## src/rtl/inta_pkg.sv

```systemverilog
// Shared types and constants for the INTA# cycle initiator.
// Holds the FSM state encoding and the pulse counts of the two bus modes.
package inta_pkg;

  typedef enum logic [1:0] {
    IDLE = 2'd0,
    LOW  = 2'd1,
    GAP  = 2'd2,
    DONE = 2'd3
  } inta_state_e;

  localparam logic [7:0] MCS80_CALL_OPCODE = 8'hCD;
  localparam int         PULSES_8086       = 2;
  localparam int         PULSES_MCS80      = 3;

  // Index of the final INTA# pulse for the mode latched at sequence start.
  function automatic logic [1:0] last_pulse_idx(input logic mode_8086);
    return mode_8086 ? 2'(PULSES_8086 - 1) : 2'(PULSES_MCS80 - 1);
  endfunction

endpackage

```

## src/rtl/int_synchronizer.sv

```systemverilog
// Two-flop synchroniser for a level input arriving asynchronously to clock.
// Output lags the input by two rising edges; both flops clear on reset.
module int_synchronizer (
  input  logic clock,
  input  logic reset,
  input  logic async_i,
  output logic sync_o
);

  logic meta_q;
  logic sync_q;

  always_ff @(posedge clock or posedge reset) begin
    if (reset) begin
      meta_q <= 1'b0;
      sync_q <= 1'b0;
    end else begin
      meta_q <= async_i;
      sync_q <= meta_q;
    end
  end

  assign sync_o = sync_q;

endmodule

```

## src/rtl/inta_cycle_initiator.sv

```systemverilog
// CPU-side INTA# sequencer: runs 2 (8086) or 3 (MCS-80) acknowledge pulses on INT,
// captures the PIC bytes and presents the vector / CALL target on a valid/ready port.
module inta_cycle_initiator
  import inta_pkg::*;
#(
  parameter int INTA_LOW_CYCLES = 4,
  parameter int INTA_GAP_CYCLES = 2,
  parameter int TIMER_W         = 4
) (
  input  logic        clock,
  input  logic        reset,
  input  logic        interrupt_to_cpu,
  input  logic        interrupt_enable,
  input  logic        u8086_or_mcs80_mode,
  input  logic [7:0]  data_bus_in,
  output logic        interrupt_acknowledge_n,
  output logic        vector_valid,
  input  logic        vector_ready,
  output logic [7:0]  vector_type,
  output logic [15:0] call_address,
  output logic        call_opcode_error,
  output logic        busy
);

  localparam logic [TIMER_W-1:0] LOW_LAST = TIMER_W'(INTA_LOW_CYCLES - 1);
  localparam logic [TIMER_W-1:0] GAP_LAST = TIMER_W'(INTA_GAP_CYCLES - 1);

  inta_state_e        state_q, state_d;
  logic [1:0]         pulse_idx_q, pulse_idx_d;
  logic [TIMER_W-1:0] timer_q, timer_d;
  logic               mode_q, mode_d;
  logic [7:0]         byte0_q, byte0_d;
  logic [7:0]         byte1_q, byte1_d;
  logic [7:0]         byte2_q, byte2_d;
  logic [7:0]         vector_type_q, vector_type_d;
  logic [15:0]        call_address_q, call_address_d;
  logic               opcode_err_q, opcode_err_d;
  logic               vector_valid_q, vector_valid_d;
  logic               busy_q, busy_d;
  logic               int_sync;

  int_synchronizer u_int_sync (
    .clock   (clock),
    .reset   (reset),
    .async_i (interrupt_to_cpu),
    .sync_o  (int_sync)
  );

  always_ff @(posedge clock or posedge reset) begin
    if (reset) begin
      state_q        <= IDLE;
      pulse_idx_q    <= 2'd0;
      timer_q        <= '0;
      mode_q         <= 1'b0;
      byte0_q        <= 8'h00;
      byte1_q        <= 8'h00;
      byte2_q        <= 8'h00;
      vector_type_q  <= 8'h00;
      call_address_q <= 16'h0000;
      opcode_err_q   <= 1'b0;
      vector_valid_q <= 1'b0;
      busy_q         <= 1'b0;
    end else begin
      state_q        <= state_d;
      pulse_idx_q    <= pulse_idx_d;
      timer_q        <= timer_d;
      mode_q         <= mode_d;
      byte0_q        <= byte0_d;
      byte1_q        <= byte1_d;
      byte2_q        <= byte2_d;
      vector_type_q  <= vector_type_d;
      call_address_q <= call_address_d;
      opcode_err_q   <= opcode_err_d;
      vector_valid_q <= vector_valid_d;
      busy_q         <= busy_d;
    end
  end

  always_comb begin
    state_d        = state_q;
    pulse_idx_d    = pulse_idx_q;
    timer_d        = timer_q;
    mode_d         = mode_q;
    byte0_d        = byte0_q;
    byte1_d        = byte1_q;
    byte2_d        = byte2_q;
    vector_type_d  = vector_type_q;
    call_address_d = call_address_q;
    opcode_err_d   = opcode_err_q;
    vector_valid_d = vector_valid_q;
    busy_d         = busy_q;

    case (state_q)
      IDLE: begin
        if (int_sync && interrupt_enable) begin
          mode_d       = u8086_or_mcs80_mode;
          pulse_idx_d  = 2'd0;
          timer_d      = '0;
          busy_d       = 1'b1;
          opcode_err_d = 1'b0;
          state_d      = LOW;
        end
      end

      LOW: begin
        // INTA# rises on the next edge, so this is the last cycle the PIC drives the bus.
        if (timer_q == LOW_LAST) begin
          timer_d = '0;
          case (pulse_idx_q)
            2'd0:    byte0_d = data_bus_in;
            2'd1:    byte1_d = data_bus_in;
            default: byte2_d = data_bus_in;
          endcase
          state_d = GAP;
        end else begin
          timer_d = timer_q + 1'b1;
        end
      end

      GAP: begin
        if (timer_q == GAP_LAST) begin
          timer_d = '0;
          if (pulse_idx_q == last_pulse_idx(mode_q)) begin
            vector_valid_d = 1'b1;
            if (mode_q) begin
              vector_type_d = byte1_q;
            end else begin
              call_address_d = {byte2_q, byte1_q};
              opcode_err_d   = (byte0_q != MCS80_CALL_OPCODE);
            end
            state_d = DONE;
          end else begin
            pulse_idx_d = pulse_idx_q + 2'd1;
            state_d     = LOW;
          end
        end else begin
          timer_d = timer_q + 1'b1;
        end
      end

      DONE: begin
        if (vector_valid_q && vector_ready) begin
          vector_valid_d = 1'b0;
          busy_d         = 1'b0;
          state_d        = IDLE;
        end
      end

      default: state_d = IDLE;
    endcase
  end

  // Decoded straight from state so an async reset releases INTA# immediately.
  assign interrupt_acknowledge_n = (state_q != LOW);
  assign vector_valid            = vector_valid_q;
  assign vector_type             = vector_type_q;
  assign call_address            = call_address_q;
  assign call_opcode_error       = opcode_err_q;
  assign busy                    = busy_q;

endmodule

```

## config.mk

```make
export PLATFORM = ihp-sg13g2
export DESIGN_NAME = inta_cycle_initiator
export DESIGN_NICKNAME = d
export VERILOG_FILES = /design/src/rtl/inta_pkg.sv /design/src/rtl/int_synchronizer.sv /design/src/rtl/inta_cycle_initiator.sv
export SDC_FILE = /design/constraint.sdc
export NUM_CORES = 1
export LEC_CHECK = 0
export ABC_AREA = 1
export BUFFER_PORTS_ARGS = -buffer_cell sg13g2_buf_2
export CORE_MARGIN = 24
export CORE_UTILIZATION = 35
export CTS_BUF_LIST = sg13g2_buf_8
export DETAILED_ROUTE_END_ITERATION = 6
export PLACE_DENSITY_LB_ADDON = 0.15
export SYNTH_ARGS = -nofsm -noshare
export SYNTH_HDL_FRONTEND = slang
export SYNTH_SLANG_ARGS = --single-unit
```

## constraint.sdc

```tcl
create_clock -name clock -period 1.7 [get_ports clock]
set_input_delay 0 -clock clock [delete_from_list [all_inputs] [get_ports clock]]
set_output_delay 0 -clock clock [all_outputs]
set_load 0.03 [all_outputs]
```

## ihp-sg13g2_excerpts/config.mk

```make
# From ihp-sg13g2/config.mk (excerpt)
# The design's config.mk overrides what is set with ?=.
export DONT_USE_CELLS += \
sg13g2_lgcp_1 \
sg13g2_sighold \
sg13g2_slgcp_1 \
sg13g2_dfrbp_2
export MIN_ROUTING_LAYER    ?= Metal2
export MAX_ROUTING_LAYER    ?= Metal5
```

## ihp-sg13g2_excerpts/tech.lef

```lef
# From ihp-sg13g2/lef/sg13g2_tech.lef (excerpt)
LAYER Metal1
  TYPE ROUTING ;
  DIRECTION HORIZONTAL ;
  PITCH 0.42 ;
  WIDTH 0.16 ;
END Metal1
LAYER Metal2
  TYPE ROUTING ;
  DIRECTION VERTICAL ;
  PITCH 0.48 ;
  WIDTH 0.20 ;
END Metal2
LAYER Metal3
  TYPE ROUTING ;
  DIRECTION HORIZONTAL ;
  PITCH 0.42 ;
  WIDTH 0.20 ;
END Metal3
LAYER Metal4
  TYPE ROUTING ;
  DIRECTION VERTICAL ;
  PITCH 0.48 ;
  WIDTH 0.20 ;
END Metal4
LAYER Metal5
  TYPE ROUTING ;
  DIRECTION HORIZONTAL ;
  PITCH 0.42 ;
  WIDTH 0.20 ;
END Metal5
# From ihp-sg13g2/lef/sg13g2_stdcell.lef (excerpt)
SITE CoreSite
  CLASS CORE ;
  SIZE 0.48 BY 3.78 ;
END CoreSite
```

## ihp-sg13g2_excerpts/setRC.tcl

```tcl
# From ihp-sg13g2/setRC.tcl (excerpt)
# kohm/um and pF/um, for estimates until the routed wires are extracted.
set_layer_rc -layer Metal2 -resistance 2.53519E-03 -capacitance 1.69121E-04
set_layer_rc -layer Metal3 -resistance 1.54329E-03 -capacitance 1.82832E-04
set_layer_rc -layer Metal4 -resistance 6.31424E-04 -capacitance 1.66454E-04
set_layer_rc -layer Metal5 -resistance 6.84051E-04 -capacitance 8.57431E-05
set_wire_rc -signal -resistance 2.07259E-03 -capacitance 1.73072E-04
set_wire_rc -clock -resistance 2.48603E-03 -capacitance 1.44812E-04
```

## ihp-sg13g2_excerpts/cells.lib

```liberty
/* Parts of the Liberty data used for synthesis and timing (excerpt, values as in the source).
   Cells: for some kinds of gate, the type with the most instances after synthesis of run 1. Some
   cells of the worst setup path after synthesis of run 1 are included. Some of that path's arcs
   have their delay table, in full. Further tables are examples, with their first few index points
   only. Other cells, attributes and tables are omitted. */
/* ihp-sg13g2/lib/sg13g2_stdcell_typ_1p20V_25C.lib */
library (sg13g2_stdcell_typ_1p20V_25C) {
  delay_model : table_lookup;
  capacitive_load_unit (1,pf);
  leakage_power_unit : "1pW";
  time_unit : "1ns";
  voltage_unit : "1V";
  nom_temperature : 25;
  nom_voltage : 1.2;
  operating_conditions (sg13g2_stdcell_typ_1p20V_25C) {
    process : 1;
    temperature : 25;
    voltage : 1.2;
  }
  power_lut_template (POWER_7x7ds1) {
    variable_1 : input_transition_time;
    variable_2 : total_output_net_capacitance;
  }
  lu_table_template (TIMING_DELAY_7x7ds1) {
    variable_1 : input_net_transition;
    variable_2 : total_output_net_capacitance;
  }
  power_lut_template (passive_POWER_7x1ds1) {
    variable_1 : input_transition_time;
  }
  cell (sg13g2_dfrbpq_1) {
    area : 48.9888;
    cell_leakage_power : 510.516;
    pin (Q) {
      direction : "output";
      function : "IQ";
    }
    pin (CLK) {
      direction : "input";
      capacitance : 0.00276968;
      internal_power () {
        rise_power (passive_POWER_7x1ds1) {
          index_1 ("0.0186, 0.0966");
          values ( \
            "0.0110468, 0.0106605" \
          );
        }
      }
    }
    pin (D) {
      direction : "input";
      capacitance : 0.00141962;
    }
    pin (RESET_B) {
      direction : "input";
      capacitance : 0.00508666;
    }
    ff (IQ,IQN) {
      clear : "RESET_B'";
      clocked_on : "CLK";
      next_state : "D";
    }
  }
  cell (sg13g2_inv_1) {
    area : 5.4432;
    cell_leakage_power : 63.0032;
    pin (Y) {
      direction : "output";
      function : "!(A)";
    }
    pin (A) {
      direction : "input";
      capacitance : 0.00286745;
    }
  }
  cell (sg13g2_nand2_1) {
    area : 7.2576;
    cell_leakage_power : 81.2456;
    pin (Y) {
      direction : "output";
      function : "!(A*B)";
      internal_power () {
        related_pin : "B";
        rise_power (POWER_7x7ds1) {
          index_1 ("0.0186, 0.0966, 0.174");
          index_2 ("0.001, 0.0234, 0.039");
          values ( \
            "0.00191815, 0.00206323, 0.00203896", \
            "0.00176814, 0.00192937, 0.00193448", \
            "0.00188254, 0.00186873, 0.00190522" \
          );
        }
      }
    }
    pin (A) {
      direction : "input";
      capacitance : 0.00288593;
    }
    pin (B) {
      direction : "input";
      capacitance : 0.00297812;
    }
  }
  cell (sg13g2_nand2b_2) {
    area : 14.5152;
    pin (Y) {
      direction : "output";
      function : "!(!A_N*B)";
      timing () {
        related_pin : "B";
        timing_sense : negative_unate;
        timing_type : combinational;
        cell_fall (TIMING_DELAY_7x7ds1) {
          index_1 ("0.0186, 0.0966, 0.174, 0.3294, 0.6408, 1.263, 2.5074");
          index_2 ("0.001, 0.0468, 0.078, 0.1296, 0.216, 0.36, 0.6");
          values ( \
            "0.0274965, 0.129096, 0.195818, 0.305778, 0.489816, 0.795967, 1.30659", \
            "0.0485484, 0.170376, 0.237851, 0.348011, 0.532262, 0.838785, 1.34963", \
            "0.0602434, 0.206255, 0.277839, 0.389677, 0.573805, 0.880281, 1.39175", \
            "0.0761152, 0.262702, 0.346226, 0.467526, 0.655995, 0.963397, 1.47363", \
            "0.099079, 0.347005, 0.453088, 0.598841, 0.810331, 1.13004, 1.64208", \
            "0.131598, 0.468002, 0.607383, 0.796731, 1.05601, 1.42521, 1.97253", \
            "0.178514, 0.631787, 0.824381, 1.07649, 1.41881, 1.88333, 2.53376" \
          );
        }
      }
    }
    pin (A_N) {
      direction : "input";
      capacitance : 0.00219968;
    }
    pin (B) {
      direction : "input";
      capacitance : 0.00561566;
    }
  }
  cell (sg13g2_nor2_2) {
    area : 10.8864;
    pin (Y) {
      direction : "output";
      function : "!(A+B)";
      timing () {
        related_pin : "B";
        timing_sense : negative_unate;
        timing_type : combinational;
        cell_rise (TIMING_DELAY_7x7ds1) {
          index_1 ("0.0186, 0.0966, 0.174, 0.3294, 0.6408, 1.263, 2.5074");
          index_2 ("0.001, 0.0234, 0.039, 0.0648, 0.108, 0.18, 0.3");
          values ( \
            "0.0310609, 0.0993172, 0.144975, 0.219761, 0.344584, 0.552478, 0.899323", \
            "0.0515849, 0.133242, 0.179925, 0.255235, 0.380412, 0.588677, 0.935714", \
            "0.062146, 0.161613, 0.212425, 0.289809, 0.415365, 0.623506, 0.970105", \
            "0.0767924, 0.204997, 0.266687, 0.354271, 0.486423, 0.696637, 1.04305", \
            "0.0960221, 0.26652, 0.346924, 0.456857, 0.612191, 0.839146, 1.19266", \
            "0.121341, 0.34647, 0.454533, 0.599503, 0.797765, 1.07213, 1.46405", \
            "0.153764, 0.45101, 0.594452, 0.790402, 1.05603, 1.41106, 1.90204" \
          );
        }
      }
    }
    pin (A) {
      direction : "input";
      capacitance : 0.00580332;
    }
    pin (B) {
      direction : "input";
      capacitance : 0.00560432;
    }
  }
  cell (sg13g2_o21ai_1) {
    area : 9.072;
    cell_leakage_power : 126.64;
    pin (Y) {
      direction : "output";
      function : "!((A1+A2)*B1)";
    }
    pin (A1) {
      direction : "input";
      capacitance : 0.00337155;
    }
    pin (A2) {
      direction : "input";
      capacitance : 0.0033406;
    }
    pin (B1) {
      direction : "input";
      capacitance : 0.00320963;
    }
  }
}
```

## The excerpt's cells in the synthesized netlist of run 1

Instances and area:

| cell | count | total area (um^2) |
|---|---|---|
| nand2_1 | 76 | 551.6 |
| dfrbpq_1 | 62 | 3037.3 |
| o21ai_1 | 53 | 480.8 |
| inv_1 | 41 | 223.2 |
| nand2b_2 | 2 | 29.0 |
| nor2_2 | 1 | 10.9 |
| types not in the excerpt (13) | 55 | 644.1 |
| all cells | 290 | 4976.9 |

## Slew, load and delay along the worst setup path after synthesis of run 1

Ideal clock, no wire load.

| start of the path | value |
|---|---|
| path type | register to register |
| launch clock arrival | 0.0000 ns |

Arcs:

| cell | timing arc | edge in and out | slew at the input (ns) | fanout | load (pF) | arc delay (ns) | arrival at the output (ns) |
|---|---|---|---|---|---|---|---|
| dfrbpq_1 | CLK to Q | rise to rise | 0.0000 | 4 | 0.0207 | 0.2045 | 0.2045 |
| inv_4 | A to Y | rise to fall | 0.0926 | 4 | 0.0142 | 0.0432 | 0.2477 |
| nor2_2 | B to Y | fall to rise | 0.0294 | 8 | 0.0248 | 0.1081 | 0.3558 |
| nand3_1 | A to Y | rise to fall | 0.1203 | 3 | 0.0113 | 0.1447 | 0.5005 |
| inv_2 | A to Y | fall to rise | 0.1279 | 2 | 0.0114 | 0.0603 | 0.5608 |
| nand2b_2 | B to Y | rise to fall | 0.0492 | 1 | 0.0084 | 0.0535 | 0.6143 |
| buf_8 | A to X | fall to fall | 0.0432 | 5 | 0.0476 | 0.0913 | 0.7056 |
| buf_8 | A to X | fall to fall | 0.0339 | 10 | 0.0284 | 0.0800 | 0.7856 |
| nand2_1 | A to Y | fall to rise | 0.0267 | 1 | 0.0033 | 0.0317 | 0.8173 |
| o21ai_1 | B1 to Y | rise to fall | 0.0444 | 1 | 0.0014 | 0.0393 | 0.8566 |

| at the end point | value |
|---|---|
| arrival time | 0.8566 ns |
| required time | 1.5782 ns |
| path slack | 0.7216 ns |

==> results.ini, run 1 <==
[routing]
ant_nets=0
drt_wl_total_um=8301
avgRoutedWirePerCell_um=22.68
drc=0
vias=2006
drtPass1Iterations=4
wl_metal3_um=4070
first_iter_violations=54
metal2_length_um=4203
via_per_inst=5.481
route.metal4.wl_um=26

[grt]
antenna_found_initial=0
grt_start_max_net_pins=17
grt_pass1_wl_um=13450
use_metal3_pct=7.673
grt_use_metal2_pct=9.745
grtUsageTotal_pct=4.307
grt.busiest_layer=Metal2
grt-ovfl-total=0
first_global_vias=2183
use_metal4_pct=0

[timing]
fin_crit_ns=1.291
finalCritPeriodShare_pct=75.95
setup_viol=0
hold_violations=0
setup_slack_ns=0.4089
fin_skew_ns=0.002051
tightest_slew_ns=0.2661
finalMaxSlewViolations=0
timing.setup.tns_ns=0
drv_fanout=1
maxSlewHeadroom_pct=89.39
grt_setup_unrepaired=no
max_freq_ghz=0.7745
timing.hold.ws_ns=0.004674

[floorplanning]
io_pins=42
die_w_um=167.2
core-area_mm2=0.01350
die_area_mm2=0.02797
die_y_um=167.2
row_count=30
start_util_pct=36.87
tap_cells=0

[worst_hold_path]
hold_path.class=in -> reg
hp-start=data_bus_in[3]
hold-path-endpoint=byte1_q[3]
holdPathStages=3

[worst_setup_path]
reg2reg_depth=8
path_cells=inv_4 > nor2_2 > nand3_1 > inv_2 > nand2b_2 > buf_2 > buf_1 > o21ai_1
crit_fanout=8
cpMaxStageDelayCell=dfrbpq_1
max_stage_delay_ns=0.23
r2r_start=state_q[1]
rr_endpoint=call_address[0]
regToRegSetupSlack_ns=0.41
endpoint_kind=flop
required_ns=1.79
path_class=reg -> reg
cp.arrival_ns=1.38
start_kind=flop

[synth]
yosysUniqueCellTypes=19
synth_area_mm2=0.004977
synth_warnings=1
synth.area.top_cells=dfrbpq_1 61%, nand2_1 11%, o21ai_1 9.7%
synth_seq_cells=62
yosys.area.top_type=dfrbpq_1
syn_nets=304
avgSynthCellArea_um2=17.16
ys_seq_area_share_pct=61.03
postSynthCellCount=290
yosys-top-cells-count=76 x nand2_1, 62 x dfrbpq_1, 53 x o21ai_1, 41 x inv_1, 12 x nand3_1
ys.flop_type=dfrbpq_1
yosysTopAreaCellShare_pct=61.03
synth_most_common_cell=nand2_1

[cts]
post_cts.repair.setup_buffers=0
clock_path_buffers=2
clk_latency_ns=0.22
ctsResizeCount=0
ctsHoldBuffers=4
ctsHtreeMaxLevel=4
cts_tree=built
cts_root_buf=buf_8
clkTransAtPathRegs_ns=0.03
cts_buffers=17
clock-sinks=62

[power_and_ir_drop]
switching_share_pct=24.33
intPower_uw=3747
pwr-share-comb_pct=19.7
p_clk_share_pct=22.6
power_density_mw_per_mm2=862.0
leakage_uw=0.5150
power_frac_seq_pct=57.7
peakVddDrop_mv=5.405
switchingPower_uw=1205

[cells_and_area]
antenna_cells=0
syn_to_final_growth_pct=15.46
seqCellArea_mm2=0.003037
multi_input_area_mm2=0.001450
final_cells=366
nFillCells=844
drive_gt1_share_pct=17.49
final_nets=380

[placed_design]
place_inst=343
port-buffer-count=41
globalplace.congestion=0.4933
dp_slack_ns=0.4033
dp_hpwl_um=6528

[flow_run]
drv_cap=0

[outcome]
status=finished, violations left
violations=max-fanout violations

[worst max-delay path, delay by kind of cell (launching register included)]
family                 cells  cell delay [ns]
flip-flops                 1             0.23
AND/OR/NAND/NOR            3             0.42
buffers and inverters      4             0.40
AO/OA/AOI/OAI              1             0.10
[power by group through the flow]
| stage | logic [µW] | clock network, µW | registers, µW |
|---|---|---|---|
| 2_1_floorplan | 566 | 0 | 2970 |
| 3_3_place_gp | 987 | 0 | 2870 |
| 3_5_place_dp | 983 | 0 | 2880 |
| 4_1_cts | 994 | 1150 | 2870 |
| 5_1_grt | 1110 | 1200 | 2910 |
| 6_report | 975 | 1120 | 2860 |
[layer usage]
layer | up-vias | part of all wire, %
Metal4 | 0 | 0.31
Metal3 | 8 | 49
Metal5 | - | 0
Metal1 | 1127 | -
Metal2 | 871 | 51
[layout make-up]
cell class / instances / area share (%)
Timing Repair Buffer: 68 / 10.55
Inverter: 43 / 4.200
Sequential cell: 62 / 52.86
Multi-Input combinational cell: 174 / 25.23
Clock inverter: 2 / 0.1895
Clock buffer: 17 / 6.978
[layout by cell type (no fill, tap or decap), drive strengths merged]
| cell type | Yosys | layout |
|---|---|---|
| nor2b | 2 | 2 |
| xnor2 | 1 | 1 |
| dfrbpq | 62 | 62 |
| nor2 | 11 | 11 |
| inv | 43 | 45 |
| dlygate4sd3 | 0 | 4 |
| o21ai | 53 | 53 |
| a21oi | 11 | 11 |
| nand3 | 12 | 12 |
| nand4 | 3 | 3 |
| nor3 | 2 | 2 |
| nand2 | 76 | 76 |
| buf | 11 | 81 |
| nand3b | 1 | 1 |
| nand2b | 2 | 2 |
[sequential cells by signal, indices dropped and copies added, names as in the netlist, 2 cells and up]
name,flops
call_address,16
byte0_q,8
byte1_q,8
byte2_q,8
vector_type,8
timer_q,4
pulse_idx_q,2
state_q,2
[kinds of logic after synthesis]
group	share of synthesized area, %
AOI/OAI and AO/OA	11.67
xor gates and xnor gates	0.2917
buffers and inverters	9.843
DFF	61.03
and+or+nand+nor	17.17
[per-stage QoR]
step	area [µm²]	utilization [%]	total power [µW]
floorplan	4977	-	3539
global placement	5269	39.03	3860
detailed placement	5269	39.03	3861
CTS	5746	42.57	5007
global route	5746	42.57	5226
finish	5746	42.57	4953
[how the worst max path moves through the flow]
stage	endpoint	slack, ns	startpoint	cells past startpoint
global route	call_address[1]	0.22	state_q[1]	8
floorplan	busy	0.40	reset	1
finish	call_address[0]	0.41	state_q[1]	8
CTS	call_address[0]	0.39	state_q[1]	8
detailed placement	call_address[0]	0.40	state_q[1]	8
global placement	call_address[0]	0.46	state_q[1]	8
Note: power is estimated with default switching activity, not from simulation.
==> inputs of run 2 (changes only) <==
- clock period: 1.7 -> 1.2 ns (I/O delays scaled with it)
==> run 2 against run 1 <==
The flow still finishes with violations (max-fanout violations). Die area unchanged. Routed wire length up 2.6%. Hold slack better by 0.0058 ns. Clock skew up 0.00071 ns. Register-to-register slack worse by 0.28 ns. Total power up 43%. Non-clock buffer count up 14. Clock power up 42%. Critical path depth down 1. Global-route usage up 0.066 points. First-iteration DRC count down 5.6%. Critical endpoint is now call_address[3]. Highest routed layer unchanged.
==> results.ini, run 2 (synthesis gave the netlist of run 1 again) <==
[outcome]
status=finished, violations left  ; unchanged
violations=max-fanout violations  ; unchanged

[cells_and_area]
largest_reg_flops=16  ; unchanged
antenna_cells=0  ; unchanged
final_common_cell=nand2_1  ; unchanged
layout_common_cells=76 x nand2_1, 62 x dfrbpq_1, 53 x o21ai_1, 52 x buf_2, 42 x inv_1  ; was 76 x nand2_1, 62 x dfrbpq_1, 53 x o21ai_1, 43 x inv_1, 42 x buf_2
final_nets=394  ; was 380
syn_to_final_growth_pct=18.52  ; was 15.46%
final_cells=380  ; was 366
utilization_pct=43.70  ; was 42.57%
drive_gt1_share_pct=20.79  ; was 17.49%

[routing]
drtPass1Iterations=4  ; unchanged
vias=2129  ; was 2006
drc=0  ; unchanged
first_iter_violations=51  ; was 54
avgRoutedWirePerCell_um=22.40  ; was 22.68 µm
ant_nets=0  ; unchanged
drt_wl_total_um=8513  ; was 8301 µm
via_per_inst=5.603  ; was 5.481

[cts]
cts_root_buf=buf_8  ; unchanged
cts_tree=built  ; unchanged
clock-sinks=62  ; unchanged
clock_path_buffers=2  ; unchanged
cts_buffers=17  ; unchanged
ctsHtreeMaxLevel=4  ; unchanged
clk_latency_ns=0.22  ; about the same
clkTransAtPathRegs_ns=0.03  ; about the same

[worst_setup_path]
cp.arrival_ns=1.16  ; was 1.38 ns
crit_fanout=7  ; was 8
r2r_start=timer_q[0]  ; was state_q[1]
regToRegSetupSlack_ns=0.13  ; was 0.41 ns
start_kind=flop  ; unchanged
endpoint_kind=flop  ; unchanged
reg2reg_depth=7  ; was 8
path_class=reg -> reg  ; unchanged
rr_endpoint=call_address[3]  ; was call_address[0]
required_ns=1.29  ; was 1.79 ns

[floorplanning]
die_w_um=167.2  ; unchanged
die_y_um=167.2  ; unchanged
row_count=30  ; unchanged
tap_cells=0  ; unchanged
io_pins=42  ; unchanged
die_area_mm2=0.02797  ; unchanged
core-area_mm2=0.01350  ; unchanged
start_util_pct=36.87  ; unchanged

[timing]
timing.setup.tns_ns=0  ; unchanged
tightest_slew_ns=0.2338  ; was 0.2661 ns
setup_viol=0  ; unchanged
max_freq_ghz=0.9324  ; was 0.7745 GHz
fin_crit_ns=1.072  ; was 1.291 ns
fin_skew_ns=0.002760  ; was 0.002051 ns
maxSlewHeadroom_pct=90.68  ; was 89.39%
grt_setup_unrepaired=no  ; unchanged
hold_violations=0  ; unchanged
drv_fanout=1  ; unchanged
finalCritPeriodShare_pct=89.37  ; was 75.95%
finalMaxSlewViolations=0  ; unchanged

[power_and_ir_drop]
power_density_mw_per_mm2=1200  ; was 862.0 mW/mm²
peakVddDrop_mv=14.21  ; was 5.405 mV
power_uw=7078  ; was 4953 µW
leakage_uw=0.4990  ; was 0.5150 µW

[grt]
grt-ovfl-total=0  ; unchanged
grt_start_max_net_pins=17  ; unchanged
grt_pass1_wl_um=13850  ; was 13450 µm
first_global_vias=2280  ; was 2183
grtUsageTotal_pct=4.373  ; was 4.307%
antenna_found_initial=0  ; unchanged

[placed_design]
place_inst=351  ; was 343
port-buffer-count=41  ; unchanged
globalplace.congestion=0.5001  ; was 0.4933
dp_hpwl_um=6628  ; was 6528 µm

[flow_run]
drv_cap=0  ; unchanged

[worst_hold_path]
hold_path.class=in -> async  ; was in -> reg

## run 2: changes by cell type in the layout (fill, tap and decap cells not counted), sizes merged
cell / delta
dlygate4sd3: +1
buf: +13
## run 2: worst max path at each step
stage	slack (ns)	endpoint	start
final	0.13	call_address[3]	timer_q[0]
after global routing	0.003	call_address[3]	timer_q[0]
after detailed placement	0.06	byte1_q[3]	timer_q[2]
after floorplan	0.22	call_address[4]	state_q[1]
after global placement	0.07	byte1_q[0]	state_q[0]
after CTS	0.05	byte1_q[2]	timer_q[2]
## run 2: metal layers
layer / vias up / track usage, % / wire [µm]
Metal1: 1163 / - / -
Metal2: 954 / 9.983 / 4246
Metal4: 0 / 0 / 57
Metal5: - / 0 / 0
Metal3: 12 / 7.723 / 4210
## run 2: report_power, final
group          internal (µW)  switching (µW)
clock                   1030             558
sequential              3770             281
combinational            541             891
total                   5350            1730
## run 2: critical path, cell delays in order (launching register included)
cell and delay (ns):
dfrbpq_1 0.23, inv_1 0.05, nor2_1 0.08, nand3_1 0.15
inv_2 0.07, nand2b_2 0.12, buf_1 0.15, o21ai_1 0.09
## run 2: stage by stage
| stage | cell area [µm²] | hold slack, ns | worst slack (ns) |
|---|---|---|---|
| 2_1_floorplan | 4979 | 0.03223 | 0.2216 |
| 3_3_place_gp | 5349 | 0.09874 | 0.07404 |
| 3_5_place_dp | 5349 | 0.1003 | 0.06463 |
| 4_1_cts | 5842 | 0.003663 | 0.05128 |
| 5_1_grt | 5899 | 0.007368 | 0.003361 |
| 6_report | 5899 | 0.01051 | 0.1275 |
## run 2: cell type report
type                       count  area, µm²
fill                         867       7601
sequential                    62       3037
multi-input combinational    174       1457
timing repair buffer          82      749.3
clock buffer                  17      401.0
inverter                      43      243.1
clock inverter                 2      10.89
## run 2: repair_timing
| item | 4_1_cts | 5_1_grt |
|---|---|---|
| resized for setup | 0 | 5 |
| setup endpoints to repair | 0 | 31 |
| hold buffers | 5 | 0 |
| setup buffers | 0 | 5 |
| hold endpoints to repair | 9 | 0 |
==> inputs of run 3 (changes only) <==
- SYNTH_HIERARCHICAL: not set -> 1
==> run 3 against run 2 <==
The run still ends with max-fanout violations unresolved. Register-to-register slack is essentially flat. Synthesized area grew 0.44%. Global-route usage is essentially flat. First-iteration DRC count grew 110%. Non-clock buffer count grew 1. Clock-buffer cell count is the same. Total power is essentially flat. Clock skew grew 0.0027 ns. Flip-flop and latch count is the same. Largest cell class unchanged.
==> results.ini, run 3 <==
[routing]
avgRoutedWirePerCell_um=22.56  ; was 22.40 µm
route.metal4.wl_um=58  ; was 57 µm
first_iter_violations=107  ; was 51
wl_metal3_um=3892  ; was 4210 µm
drtPass1Iterations=4  ; unchanged
vias=2100  ; was 2129
metal2_length_um=4620  ; was 4246 µm
drt_wl_total_um=8571  ; was 8513 µm
drc=0  ; unchanged
ant_nets=0  ; unchanged
via_per_inst=5.526  ; was 5.603

[worst_setup_path]
cp.arrival_ns=1.17  ; was 1.16 ns
crit_fanout=4  ; was 7
start_kind=flop  ; unchanged
path_class=reg -> reg  ; unchanged
endpoint_kind=flop  ; unchanged
required_ns=1.29  ; about the same

[synth]
synth_warnings=4  ; was 1
avgSynthCellArea_um2=17.30  ; was 17.16 µm²
synth_most_common_cell=nand2_1  ; unchanged
synth.area.top_cells=dfrbpq_1 61%, nand2_1 11%, o21ai_1 9.4%  ; was dfrbpq_1 61%, nand2_1 11%, o21ai_1 9.7%
synth_area_mm2=0.004999  ; was 0.004977 mm²
ys.flop_type=dfrbpq_1  ; unchanged
postSynthCellCount=289  ; was 290
yosys-top-cells-count=75 x nand2_1, 62 x dfrbpq_1, 52 x o21ai_1, 40 x inv_1, 12 x nand3_1  ; was 76 x nand2_1, 62 x dfrbpq_1, 53 x o21ai_1, 41 x inv_1, 12 x nand3_1
yosys.area.top_type=dfrbpq_1  ; unchanged
yosysUniqueCellTypes=20  ; was 19
yosysTopAreaCellShare_pct=60.76  ; was 61.03%
syn_nets=303  ; was 304
synth_seq_cells=62  ; unchanged
ys_seq_area_share_pct=60.76  ; was 61.03%

[floorplanning]
die_area_mm2=0.02806  ; was 0.02797 mm²
row_count=30  ; unchanged
die_w_um=167.5  ; was 167.2 µm
tap_cells=0  ; unchanged
io_pins=42  ; unchanged
die_y_um=167.5  ; was 167.2 µm
core-area_mm2=0.01350  ; unchanged
start_util_pct=37.03  ; was 36.87%

[outcome]
violations=max-fanout violations  ; unchanged
status=finished, violations left  ; unchanged

[cells_and_area]
syn_to_final_growth_pct=18.04  ; was 18.52%
seqCellArea_mm2=0.003037  ; unchanged
layout_common_cells=75 x nand2_1, 62 x dfrbpq_1, 52 x o21ai_1, 49 x buf_2, 41 x inv_1  ; was 76 x nand2_1, 62 x dfrbpq_1, 53 x o21ai_1, 52 x buf_2, 42 x inv_1
largest_reg_flops=16  ; unchanged
multi_input_area_mm2=0.001446  ; was 0.001457 mm²
design_area_mm2=0.005900  ; was 0.005899 mm²
nFillCells=841  ; was 867
final_common_cell=nand2_1  ; unchanged
antenna_cells=0  ; unchanged
final_nets=394  ; unchanged
drive_gt1_share_pct=20.00  ; was 20.79%

[timing]
setup_slack_ns=0.1165  ; was 0.1275 ns
tightest_slew_ns=0.1995  ; was 0.2338 ns
timing.setup.tns_ns=0  ; unchanged
fin_skew_ns=0.005422  ; was 0.002760 ns
drv_fanout=1  ; unchanged
finalMaxSlewViolations=0  ; unchanged
hold_violations=0  ; unchanged
finalCritPeriodShare_pct=90.29  ; was 89.37%
fin_crit_ns=1.084  ; was 1.072 ns
grt_setup_unrepaired=no  ; unchanged
max_freq_ghz=0.9229  ; was 0.9324 GHz
maxSlewHeadroom_pct=92.04  ; was 90.68%
setup_viol=0  ; unchanged

[grt]
grt_pass1_wl_um=13690  ; was 13850 µm
first_global_vias=2216  ; was 2280
grt_start_max_net_pins=17  ; unchanged
grt-ovfl-total=0  ; unchanged
grtUsageTotal_pct=4.345  ; was 4.373%
antenna_found_initial=0  ; unchanged

[placed_design]
dp_hpwl_um=6551  ; was 6628 µm
globalplace.congestion=0.4846  ; was 0.5001
dp_slack_ns=0.006719  ; was 0.06463 ns
postPlaceCellArea_mm2=0.005360  ; was 0.005349 mm²
port-buffer-count=41  ; unchanged

[cts]
clock-sinks=62  ; unchanged
cts_buffers=17  ; unchanged
clock_path_buffers=2  ; unchanged
cts_tree=built  ; unchanged
clkTransAtPathRegs_ns=0.03  ; about the same
clk_latency_ns=0.22  ; about the same
ctsHtreeMaxLevel=4  ; unchanged
cts_root_buf=buf_8  ; unchanged

[worst_hold_path]
hold_path.class=in -> reg  ; was in -> async

[power_and_ir_drop]
peakVddDrop_mv=15.08  ; was 14.21 mV
power_uw=7076  ; was 7078 µW
leakage_uw=0.5062  ; was 0.4990 µW
power_density_mw_per_mm2=1199  ; was 1200 mW/mm²

[flow_run]
drv_cap=0  ; unchanged

[run 3: cells by family (layout without fill, tap and decap cells)]
kind of cell / Yosys count / in the layout / share of synthesized area (%)
buffers and inverters: 54 / 145 / 10.38
flip-flops: 62 / 62 / 60.76
XOR/XNOR: 1 / 1 / 0.2904
AO/OA/AOI/OAI: 63 / 63 / 11.43
AND/OR/NAND/NOR: 109 / 109 / 17.13
[run 3: what timing repair did]
| action | in CTS | in global routing |
|---|---|---|
| setup buffers | 3 | 2 |
| hold buffers | 5 | 0 |
| pin swaps | 1 | 2 |
| hold endpoints to repair | 7 | 0 |
| endpoints found under the setup margin | 4 | 21 |
| gates resized for setup | 0 | 1 |
[run 3: power breakdown]
part,total (µW),internal [µW],switching (µW)
logic,1420,539,885
clock network,1610,1030,580
registers,4040,3770,269
total,7080,5340,1730
[run 3: final cells by class]
class                      count  share of cell area, %
clock inverter                 2                 0.1845
timing repair buffer          83                  12.88
sequential                    62                  51.48
multi-input combinational    173                  24.51
inverter                      43                  4.151
clock buffer                  17                  6.796
[run 3: per-stage QoR]
stage          util (%)  hold WS [ns]  instances
2_1_floorplan         -       0.03223        289
6_report          43.71       0.01466        380
5_1_grt           43.71      0.009163        380
3_3_place_gp      39.70       0.09143        351
4_1_cts           43.52      0.006573        378
3_5_place_dp      39.70       0.09117        351
[run 3: worst paths after layout]
kind / from / endpoint / slack [ns] / cells past startpoint
worst max-delay path: timer_q[2] / byte2_q[2] / 0.12 / 6
worst min-delay path: data_bus_in[7] / byte2_q[7] / 0.01 / 3
worst max register to register: timer_q[2] / byte2_q[2] / 0.12 / 6
worst min register to register: u_int_sync/meta_q / u_int_sync/sync_o / 0.19 / 0
max in group asynchronous: reset / byte1_q[5] / 0.34 / 5
min in group asynchronous: reset / u_int_sync/meta_q / 0.37 / 3
[run 3: worst max-delay path, cell delays in order (launching register included)]
cell and delay [ns]:
dfrbpq_1 0.20, nor2_1 0.12, nor2b_2 0.17, nand3_1 0.16, buf_1 0.12, buf_1 0.08
o21ai_1 0.09
[run 3: per-layer routing]
metal	track usage [%]	share of wire, %	vias up
Metal5	0	0	-
Metal4	0	0.68	0
Metal3	7.230	45	10
Metal2	10.49	54	937
Metal1	-	-	1153
